[src/rtl/gadget_drop_ctrl.sv]
// Falling gadget capsule controller: holds capsules, advances them once per frame and detects platform catches.
// Optional macro GADGET_MISS_CNT_EN adds o_miss_cnt, a saturating count of capsules lost at the bottom.

`ifndef PIXELX_BIT_CNT
`define PIXELX_BIT_CNT 10
`endif
`ifndef PIXELY_BIT_CNT
`define PIXELY_BIT_CNT 10
`endif
`ifndef GADGET_BIT_CNT
`define GADGET_BIT_CNT 3
`endif
`ifndef PLAT_HF_WIDTH_BIT_CNT
`define PLAT_HF_WIDTH_BIT_CNT 8
`endif

module gadget_drop_ctrl #(
   parameter int unsigned SLOT_NUM      = 4,
   parameter int unsigned FALL_STEP     = 2,
   parameter int unsigned CAP_HALF_W    = 8,
   parameter int unsigned CAP_HALF_H    = 4,
   parameter int unsigned SCREEN_BOTTOM = 480
) (
   input  logic                                     clk,
   input  logic                                     rst,
   input  logic                                     i_game_start,
   input  logic                                     i_cal_frame,
   input  logic                                     i_spawn_valid,
   input  logic [`PIXELX_BIT_CNT-1:0]               i_spawn_x,
   input  logic [`PIXELY_BIT_CNT-1:0]               i_spawn_y,
   input  logic [`GADGET_BIT_CNT-1:0]               i_spawn_effect,
   output logic                                     o_spawn_ready,
   input  logic [`PIXELX_BIT_CNT-1:0]               i_platX,
   input  logic [`PIXELY_BIT_CNT-1:0]               i_platY,
   input  logic [`PLAT_HF_WIDTH_BIT_CNT-1:0]        i_plat_size,
   output logic                                     o_plat_receive_gadget,
   output logic [`GADGET_BIT_CNT-1:0]               o_plat_gadget_effect,
   output logic [SLOT_NUM-1:0]                      o_slot_valid,
   output logic [SLOT_NUM*`PIXELX_BIT_CNT-1:0]      o_slot_x,
   output logic [SLOT_NUM*`PIXELY_BIT_CNT-1:0]      o_slot_y,
   output logic [SLOT_NUM*`GADGET_BIT_CNT-1:0]      o_slot_effect,
   output logic                                     o_busy
`ifdef GADGET_MISS_CNT_EN
   ,
   output logic [7:0]                               o_miss_cnt
`endif
);

   localparam int unsigned XW   = `PIXELX_BIT_CNT;
   localparam int unsigned YW   = `PIXELY_BIT_CNT;
   localparam int unsigned GW   = `GADGET_BIT_CNT;
   localparam int unsigned PW   = `PLAT_HF_WIDTH_BIT_CNT;
   localparam int unsigned IW   = (SLOT_NUM > 1) ? $clog2(SLOT_NUM) : 1;
   localparam int unsigned DW   = ((XW > PW) ? XW : PW) + 2;
   localparam int unsigned YN_W = YW + 2;

   typedef enum logic {S_IDLE, S_SCAN} state_t;

   state_t              state;
   logic [IW-1:0]       idx;
   logic [SLOT_NUM-1:0] slot_valid;
   logic [XW-1:0]       slot_x   [SLOT_NUM];
   logic [YW-1:0]       slot_y   [SLOT_NUM];
   logic [GW-1:0]       slot_eff [SLOT_NUM];

   logic                any_free;
   logic [IW-1:0]       free_idx;
   logic [YN_W-1:0]     cur_yn;
   logic [DW-1:0]       dx;
   logic [DW-1:0]       x_lim;
   logic                hit_y;
   logic                catch_c;
   logic                miss_c;

   // lowest-index free slot
   always_comb begin
      any_free = 1'b0;
      free_idx = '0;
      for (int i = SLOT_NUM - 1; i >= 0; i--) begin
         if (!slot_valid[i]) begin
            any_free = 1'b1;
            free_idx = IW'(i);
         end
      end
   end

   assign o_spawn_ready = (state == S_IDLE) && any_free && !i_game_start;

   // catch / miss evaluation of the slot under scan; lower Y bound rearranged to avoid underflow
   always_comb begin
      cur_yn  = YN_W'(slot_y[idx]) + YN_W'(FALL_STEP);
      dx      = (slot_x[idx] >= i_platX) ? (DW'(slot_x[idx]) - DW'(i_platX))
                                         : (DW'(i_platX) - DW'(slot_x[idx]));
      x_lim   = DW'(i_plat_size) + DW'(CAP_HALF_W);
      hit_y   = ((cur_yn + YN_W'(CAP_HALF_H)) >= YN_W'(i_platY)) &&
                (cur_yn <= (YN_W'(i_platY) + YN_W'(CAP_HALF_H)));
      catch_c = slot_valid[idx] && hit_y && (dx <= x_lim);
      miss_c  = slot_valid[idx] && !catch_c &&
                (cur_yn >= YN_W'(SCREEN_BOTTOM + CAP_HALF_H));
   end

   always_ff @(posedge clk) begin
      if (rst) begin
         state                 <= S_IDLE;
         idx                   <= '0;
         slot_valid            <= '0;
         o_busy                <= 1'b0;
         o_plat_receive_gadget <= 1'b0;
         o_plat_gadget_effect  <= '0;
         for (int i = 0; i < SLOT_NUM; i++) begin
            slot_x[i]   <= '0;
            slot_y[i]   <= '0;
            slot_eff[i] <= '0;
         end
      end else if (i_game_start) begin
         state                 <= S_IDLE;
         idx                   <= '0;
         slot_valid            <= '0;
         o_busy                <= 1'b0;
         o_plat_receive_gadget <= 1'b0;
         for (int i = 0; i < SLOT_NUM; i++) begin
            slot_x[i]   <= '0;
            slot_y[i]   <= '0;
            slot_eff[i] <= '0;
         end
      end else begin
         o_plat_receive_gadget <= 1'b0;
         if (state == S_IDLE) begin
            if (i_spawn_valid && o_spawn_ready) begin
               slot_valid[free_idx] <= 1'b1;
               slot_x[free_idx]     <= i_spawn_x;
               slot_y[free_idx]     <= i_spawn_y;
               slot_eff[free_idx]   <= i_spawn_effect;
            end
            if (i_cal_frame) begin
               state  <= S_SCAN;
               idx    <= '0;
               o_busy <= 1'b1;
            end
         end else begin
            if (catch_c) begin
               slot_valid[idx]       <= 1'b0;
               o_plat_receive_gadget <= 1'b1;
               o_plat_gadget_effect  <= slot_eff[idx];
            end else if (miss_c) begin
               slot_valid[idx] <= 1'b0;
            end else if (slot_valid[idx]) begin
               slot_y[idx] <= YW'(cur_yn);
            end
            if (idx == IW'(SLOT_NUM - 1)) begin
               state  <= S_IDLE;
               idx    <= '0;
               o_busy <= 1'b0;
            end else begin
               idx <= idx + IW'(1);
            end
         end
      end
   end

`ifdef GADGET_MISS_CNT_EN
   // saturating count of capsules lost at the screen bottom
   always_ff @(posedge clk) begin
      if (rst || i_game_start) begin
         o_miss_cnt <= '0;
      end else if ((state == S_SCAN) && miss_c && (o_miss_cnt != 8'hFF)) begin
         o_miss_cnt <= o_miss_cnt + 8'd1;
      end
   end
`endif

   // renderer view, slot 0 in the LSBs
   always_comb begin
      o_slot_valid = slot_valid;
      for (int i = 0; i < SLOT_NUM; i++) begin
         o_slot_x[i*XW +: XW]      = slot_x[i];
         o_slot_y[i*YW +: YW]      = slot_y[i];
         o_slot_effect[i*GW +: GW] = slot_eff[i];
      end
   end

endmodule
[config.mk]
export PLATFORM = ihp-sg13g2
export DESIGN_NAME = gadget_drop_ctrl
export DESIGN_NICKNAME = d
export VERILOG_FILES = /design/src/rtl/gadget_drop_ctrl.sv
export SDC_FILE = /design/constraint.sdc
export NUM_CORES = 1
export LEC_CHECK = 0
export ABC_AREA = 1
export BUFFER_PORTS_ARGS = -buffer_cell sg13g2_buf_2
export CAP_MARGIN = 20
export CORE_MARGIN = 25
export CORE_UTILIZATION = 55
export DETAILED_ROUTE_END_ITERATION = 8
export PLACE_DENSITY_LB_ADDON = 0.3
export SLEW_MARGIN = 15
export SYNTH_ARGS = -nofsm -noshare
export SYNTH_HDL_FRONTEND = slang
export SYNTH_SLANG_ARGS = --single-unit
[constraint.sdc]
create_clock -name clk -period 6.46 [get_ports clk]
set_clock_uncertainty 0.2 [all_clocks]
set_input_delay 0.969 -clock clk [delete_from_list [all_inputs] [get_ports clk]]
set_output_delay 0.969 -clock clk [all_outputs]
set_load 0.005 [all_outputs]
==> results of run 1 <==
## power by group
group	switching, W	internal, W
logic	0.0000779	0.0000429
clock network	0.000190	0.000373
registers	0.00000396	0.000897
## sequential cells by signal, summed over array words and instances, names as in the netlist, named ones only
signal                 count
slot_y                    40
state                      1
o_busy                     1
slot_eff                  12
slot_x                    40
o_plat_receive_gadget      1
idx                        2
o_slot_valid               4
o_plat_gadget_effect       3
## how the worst min path moves through the flow
stage	startpoint	endpoint	slack [ps]	depth (start not counted)
floorplan	o_busy	o_busy	70	2
detailed placement	o_busy	o_busy	80	2
global route	o_busy	o_busy	110	2
CTS	o_busy	o_busy	90	2
global placement	o_busy	o_busy	80	2
finish	o_busy	o_busy	80	2
## cells by family (layout without fill, tap and decap cells)
kind of cell	count (synthesis)	count (layout)
other	1	106
xor gates and xnor gates	23	23
AOI/OAI and AO/OA	188	188
and+or+nand+nor	498	498
DFF	106	106
buffers and inverters	145	322
## synthesized netlist by cell type
master | n | area (µm²)
sg13g2_a221oi_1 | 4 | 58.1
sg13g2_nand3b_1 | 3 | 38.1
sg13g2_nor2_2 | 2 | 21.8
sg13g2_inv_4 | 1 | 10.9
sg13g2_o21ai_1 | 100 | 907
sg13g2_nand2_2 | 26 | 283
sg13g2_xor2_1 | 6 | 87.1
sg13g2_buf_16 | 4 | 181
sg13g2_and4_1 | 1 | 14.5
sg13g2_nand2_1 | 233 | 1690
sg13g2_and3_1 | 1 | 12.7
sg13g2_buf_1 | 23 | 167
sg13g2_nand4_1 | 1 | 10.9
sg13g2_a21oi_2 | 2 | 29.0
sg13g2_buf_8 | 4 | 94.3
sg13g2_dfrbpq_1 | 106 | 5190
sg13g2_nor2b_2 | 3 | 38.1
sg13g2_nor3_1 | 14 | 127
sg13g2_nand2b_2 | 1 | 14.5
sg13g2_tiehi | 1 | 7.26
sg13g2_xnor2_1 | 17 | 247
sg13g2_a21oi_1 | 62 | 562
sg13g2_and2_1 | 7 | 63.5
sg13g2_a22oi_1 | 17 | 184
sg13g2_buf_4 | 3 | 43.5
sg13g2_nand2b_1 | 14 | 127
sg13g2_nor3_2 | 2 | 32.7
sg13g2_or3_1 | 1 | 12.7
sg13g2_inv_8 | 1 | 18.1
sg13g2_or2_1 | 3 | 27.2
sg13g2_nor2b_1 | 7 | 63.5
sg13g2_buf_2 | 17 | 154
sg13g2_nor2_1 | 52 | 377
sg13g2_a21o_1 | 3 | 38.1
sg13g2_nand3_1 | 127 | 1150
sg13g2_inv_1 | 90 | 490
sg13g2_inv_2 | 2 | 14.5
## through the flow
| stage | setup WS (ps) | total power, W | cells | hold slack (ps) | util (%) |
|---|---|---|---|---|---|
| finish | 2100 | 0.00159 | 1243 | 84.6 | 68.7 |
| global route | 1640 | 0.00163 | 1243 | 105 | 68.7 |
| CTS | 2120 | 0.00159 | 1243 | 90.6 | 68.7 |
| detailed placement | 2170 | 0.00103 | 1220 | 82.4 | 65.2 |
| global placement | 2220 | 0.00103 | 1220 | 79.4 | 65.2 |
| floorplan | 3210 | 0.000991 | 1066 | 72.1 | - |
## per-layer routing
layer,GRT usage (%),wire length [µm],share of wire (%),vias to the layer above
Metal5,0,30,0.096,-
Metal4,0.0663,1320,4.2,8
Metal3,15.9,13600,43,262
Metal2,26.9,16400,52,3145
Metal1,-,-,-,3695
## worst max-delay path, delay by kind of cell (launching register included)
family,cells,cell delay [ps]
and+or+nand+nor,29,2270
AOI/OAI and AO/OA,1,140
buffers and inverters,7,1390
DFF,1,240
## layout make-up
class                   count  area share, %
multi-input cells         709           40.7
flip-flops and latches    106           34.0
repair buffers            205           11.6
tie cells                 106           5.04
clock buffers              17           4.91
inverters                  94           3.49
clock inverters             6          0.214
==> results.rst, run 1 <==
.. list-table::
   :header-rows: 1

   * - Metric
     - Value
   * - Final Wtd Congestion
     - 0.536
   * - Number of post-CTS setup repair buffers
     - 0
   * - Worst vdd rail ir drop
     - 0.00237 V
   * - Area of all placed cells without fillers
     - 15,300 µm²
   * - Number of filler instances in the final layout
     - 1,165
   * - Initial antenna violation count
     - 0
   * - Setup repair after global routing missed its margin
     - false
   * - Row count
     - 39
   * - Area of placed instances
     - 14,500 µm²
   * - Worst relative slew slack
     - 85.3%
   * - Compound-gate portion of the synthesized area
     - 14.1%
   * - Clock latency on the worst-skew pair
     - 300 ps
   * - Most common library cell in the layout ignoring fill and taps
     - sg13g2_nand2_1
   * - Fmax
     - 229 MHz
   * - Number of buffers added to fix hold violations after cts
     - 0
   * - Data arrival time of the worst path
     - 4340 ps
   * - 1st-pass router iterations
     - 5
   * - Fraction of final layout cells sized beyond drive strength 1
     - 17.2%
   * - Starting density of the core
     - 56.7%
   * - Top library cells by usage in the layout, fill and taps aside
     - 233 x sg13g2_nand2_1, 157 x sg13g2_buf_2, 127 x sg13g2_nand3_1
   * - IO Count
     - 158
   * - Critical Path Source Type
     - flip-flop
   * - Final critical delay including setup and external delays
     - 4360 ps
   * - Antenna Cells
     - 0
   * - Layout area overhead
     - 21.2%
   * - Area taken by multi-input logic gates
     - 6220 µm²
   * - Post-route ant nets
     - 0
   * - Run status
     - complete, but fails checks
   * - Setup violation total in the final timing report
     - 0
   * - Avg WL per Cell
     - 25.2 µm
   * - Endpoint of the most critical setup path
     - slot_y[1][6]
   * - Synthesized area per cell
     - 13.1 µm²
   * - Delay of the slowest cell on the worst path
     - 240 ps
   * - Violations in the final reports
     - max-fanout violations
   * - Largest family of logic cells by synthesized area
     - simple AND/OR/NAND/NOR gates
   * - Routed via count
     - 7,110
   * - Register-to-Register Setup Slack
     - 2100 ps
   * - Nets
     - 1,295
   * - Port-buffer cells
     - 157
   * - Share of synthesized area spent on multiplexers
     - 0%
   * - Flops & latches, synth
     - 106
   * - Total GRT Usage
     - 10.4%
   * - Syn. warnings
     - 1
   * - Tap cells
     - 0
   * - Static power due to leakage
     - 508 nW
   * - Number of global-route vias before repair
     - 7,156
   * - Pins over their fanout limit
     - 1
   * - Type of the worst setup path
     - reg2reg
   * - Destination of the worst register-to-register timing path
     - slot_y[1][6]
   * - Share of synthesized area occupied by flip-flops and latches
     - 41.2%
   * - Storage element area
     - 5190 µm²
   * - Slowest cell on crit path
     - sg13g2_dfrbpq_1
   * - Die Ht
     - 201 µm
   * - Part of the cycle the worst path needs
     - 67.5%
   * - Horizontal extent of the die
     - 201 µm
   * - Area share of and/or/nand/nor cells after synthesis
     - 32.6%
   * - Path type of the worst min-delay path
     - reg2reg
   * - Maximum number of pins on one net before global-route repair
     - 17
   * - Largest buffer count on any clock path
     - 2
   * - Xor-xnor portion of the synthesized cell area
     - 2.65%
   * - Count of pins over their slew limit
     - 0
   * - Total number of clock tree sinks
     - 106
   * - Cts bufs inserted
     - 17
   * - Floorplan Core Area
     - 22,200 µm²
   * - Number of violations reported at the end of detailed-routing iteration 0
     - 520
   * - Number of cells on the worst reg-to-reg path
     - 37
   * - Resized cells post-CTS
     - 0
   * - Library cells used by synthesis
     - 37
   * - Transition time of the tightest slew-check pin
     - 369 ps
   * - TritonCTS clock tree
     - built
   * - Cell count after synthesis
     - 961
   * - Setup tns final
     - 0 ps
   * - Detailed-route DRC error count
     - 0
   * - Critical Path RT
     - 6440 ps
   * - Endpoints failing hold
     - 0
   * - Critical Path End Type
     - flip-flop
   * - Cell area after synthesis
     - 12,600 µm²
   * - Critical path fanouts, max
     - 8
   * - Via-to-Cell Ratio
     - 5.72
   * - Power density over cell area
     - 104 nW/µm²
   * - Detailed placement HPWL
     - 26,000 µm
   * - Count of max-cap constraint violations
     - 0
   * - Register clock-pin slew on the reported worst setup and hold paths
     - 30 ps
   * - Clock Tree Root
     - sg13g2_buf_8
   * - H-Tree Level Count
     - 4
   * - Area enclosed by the die boundary
     - 40,500 µm²
   * - Overflow after GRT
     - 0
   * - Final routed wirelength across all metal layers
     - 31,300 µm
   * - Global-route wire length before repair
     - 48,000 µm
(Power assumes the default switching activity.)
==> run 2: changes to the inputs <==
CORE_UTILIZATION = 51   (was 55)
clock period = 3.8 ns   (was 6.46 ns; I/O delays follow)
==> run 2 against run 1 <==
The run still ends with max-fanout violations unresolved. Fmax is 26% higher. Sequential share of layout area is 0.39 points lower. Via count is 1.3% higher. Clock-buffer cell count is the same. Critical path depth decreased by 9. Sequential power up 70%. Flip-flop and latch count unchanged. Total power up 70%. Design area is 1.2% higher. Utilization decreased by 5.0 points. Global-route usage is 0.52 points lower. Die area grew 5.9%. Critical endpoint is now slot_y[2][8].
==> results.rst, run 2 (synthesis results as in run 1) <==
.. list-table::
   :header-rows: 1

   * - Metric
     - Value
   * - Run status
     - complete, but fails checks
   * - Violations in the final reports
     - max-fanout violations
   * - Setup tns final
     - 0 ps
   * - Transition time of the tightest slew-check pin
     - 377 ps
   * - Most common library cell in the layout ignoring fill and taps
     - sg13g2_nand2_1
   * - Top library cells by usage in the layout, fill and taps aside
     - 233 x sg13g2_nand2_1, 172 x sg13g2_buf_2, 127 x sg13g2_nand3_1
   * - H-Tree Level Count
     - 4
   * - Endpoints failing hold
     - 0
   * - Final Wtd Congestion
     - 0.551
   * - Sum of Metal3 wire segment lengths after detailed routing
     - 14,400 µm
   * - Final routed wirelength across all metal layers
     - 32,200 µm
   * - Pins over their fanout limit
     - 1
   * - Largest buffer count on any clock path
     - 2
   * - Initial antenna violation count
     - 0
   * - Critical Path Source Type
     - flip-flop
   * - Min-Delay Path Depth
     - 2
   * - Area of all placed cells without fillers
     - 15,500 µm²
   * - Data arrival time of the worst path
     - 3440 ps
   * - Critical Path RT
     - 3780 ps
   * - Crit path setup slack, layout
     - 334 ps
   * - Detailed-route DRC error count
     - 0
   * - Worst relative slew slack
     - 85.0%
   * - Length of routed wiring on Metal2
     - 16,600 µm
   * - Slowest cell on crit path
     - sg13g2_buf_1
   * - Row count
     - 41
   * - Part of the total power dissipated in the clock network
     - 35.4%
   * - Setup repair after global routing missed its margin
     - false
   * - Internal Dissipation
     - 0.00224 W
   * - Detailed placement HPWL
     - 26,500 µm
   * - Floorplan Core Area
     - 24,300 µm²
   * - Avg WL per Cell
     - 25.5 µm
   * - Net switching fraction of the power
     - 17.1%
   * - Total number of clock tree sinks
     - 106
   * - Worst setup slack after placement
     - 185 ps
   * - Part of the cycle the worst path needs
     - 91.2%
   * - NetSw
     - 0.000462 W
   * - Util after Layout
     - 63.7%
   * - Cts bufs inserted
     - 17
   * - Critical path fanouts, max
     - 8
   * - Via-to-Cell Ratio
     - 5.70
   * - Worst vdd rail ir drop
     - 0.00576 V
   * - Destination of the worst register-to-register timing path
     - slot_y[2][8]
   * - TritonCTS clock tree
     - built
   * - Hold path startpoint
     - slot_x[2][2]
   * - Critical Path End Type
     - flip-flop
   * - Maximum number of pins on one net before global-route repair
     - 17
   * - Number of violations reported at the end of detailed-routing iteration 0
     - 477
   * - Highest metal layer used by the detailed router
     - Metal5
   * - Total GRT Usage
     - 9.88%
   * - Number of global-route vias before repair
     - 7,001
   * - Registers with the most flip-flops
     - slot_x (40), slot_y (40), slot_eff (12)
   * - Seq pwr share
     - 56.8%
   * - Tap cells
     - 0
   * - Nets
     - 1,316
   * - Layout area overhead
     - 22.7%
   * - Static power due to leakage
     - 621 nW
   * - Starting density of the core
     - 51.9%
   * - 1st-pass router iterations
     - 4
   * - Area enclosed by the die boundary
     - 42,900 µm²
   * - IO Count
     - 158
   * - Path type of the worst min-delay path
     - reg2reg
   * - Critical path's most frequent cell
     - sg13g2_nand2_2
   * - Type of the worst setup path
     - reg2reg
   * - Setup violation total in the final timing report
     - 0
   * - Clock Tree Root
     - sg13g2_buf_8
   * - Count of pins over their slew limit
     - 0
   * - Power density over cell area
     - 175 nW/µm²
   * - Port-buffer cells
     - 157
   * - Number of cells on the worst reg-to-reg path
     - 28
   * - Clock latency on the worst-skew pair
     - 300 ps
   * - Die Ht
     - 207 µm
   * - Count of max-cap constraint violations
     - 0
   * - Fraction of final layout cells sized beyond drive strength 1
     - 18.2%
   * - Register clock-pin slew on the reported worst setup and hold paths
     - 30 ps
   * - Antenna Cells
     - 0
   * - Final critical delay including setup and external delays
     - 3470 ps
   * - Routed length on Metal4
     - 1180 µm
   * - Post-route ant nets
     - 0
   * - Overflow after GRT
     - 0
   * - Relative contribution of combinational cells to total power
     - 7.8%
   * - Area of placed instances
     - 14,600 µm²
   * - Global-route wire length before repair
     - 48,200 µm
   * - Number of buffers added to fix hold violations after cts
     - 0
   * - Register-to-Register Setup Slack
     - 330 ps
   * - Hold path endpoint
     - slot_x[2][2]
   * - Routed via count
     - 7,201
   * - Delay of the slowest cell on the worst path
     - 240 ps
   * - Horizontal extent of the die
     - 207 µm
   * - Fmax
     - 289 MHz
## run 2: changes by cell type in the layout (fill, tap and decap cells not counted)
| cell | delta |
|---|---|
| sg13g2_buf_1 | +6 |
| sg13g2_dfrbpq_1 | -1 |
| sg13g2_dfrbpq_2 | +1 |
| sg13g2_buf_2 | +15 |
## run 2: final cells by class
type | count | area (µm²)
multi-input combinational | 709 | 6220
fill | 1341 | 8800
sequential | 106 | 5190
timing repair buffer | 226 | 1950
inverter | 94 | 533
clock buffer | 17 | 749
clock inverter | 6 | 32.7
tie | 106 | 769
## run 2: layer usage
layer	GRT usage (%)	vias to the layer above
Metal3	15.8	245
Metal2	24.6	3211
Metal4	0.0934	12
Metal1	-	3733
Metal5	0	-
## run 2: critical path: cells and delay by family (launching register included)
| family | cells | cell delay (ps) |
|---|---|---|
| AOI/OAI and AO/OA | 4 | 330 |
| buffers and inverters | 6 | 920 |
| DFF | 1 | 210 |
| and+or+nand+nor | 18 | 1670 |
## run 2: through the flow
stage	hold WS (ps)	total power [W]	instances
after floorplan	72.1	0.00168	1066
final	102	0.00270	1264
after global routing	116	0.00277	1264
after global placement	85.0	0.00175	1228
after CTS	102	0.00270	1251
after detailed placement	94.3	0.00175	1228
## run 2: worst max path at each step
stage                from           end  slack (ps)  cells past startpoint
5_1_grt         flip-flop  slot_y[3][4]          40                     29
4_1_cts         flip-flop  slot_y[3][4]         160                     29
6_report        flip-flop  slot_y[2][8]         330                     28
2_1_floorplan  i_platX[3]  slot_y[0][4]         950                     27
3_3_place_gp   i_platX[3]  slot_y[1][6]         300                     29
3_5_place_dp    flip-flop  slot_y[1][6]         190                     29
## run 2: repair_timing
action	CTS	global route
gates resized for setup	0	6
endpoints found under the setup margin	0	39
setup buffers	0	13
## run 2: power groups by stage
stage / registers, W / clock network (W) / logic [W]
2_1_floorplan: 0.00154 / 0 / 0.000141
3_3_place_gp: 0.00155 / 0 / 0.000200
3_5_place_dp: 0.00155 / 0 / 0.000203
4_1_cts: 0.00153 / 0.000966 / 0.000204
5_1_grt: 0.00153 / 0.00101 / 0.000234
6_report: 0.00153 / 0.000956 / 0.000210
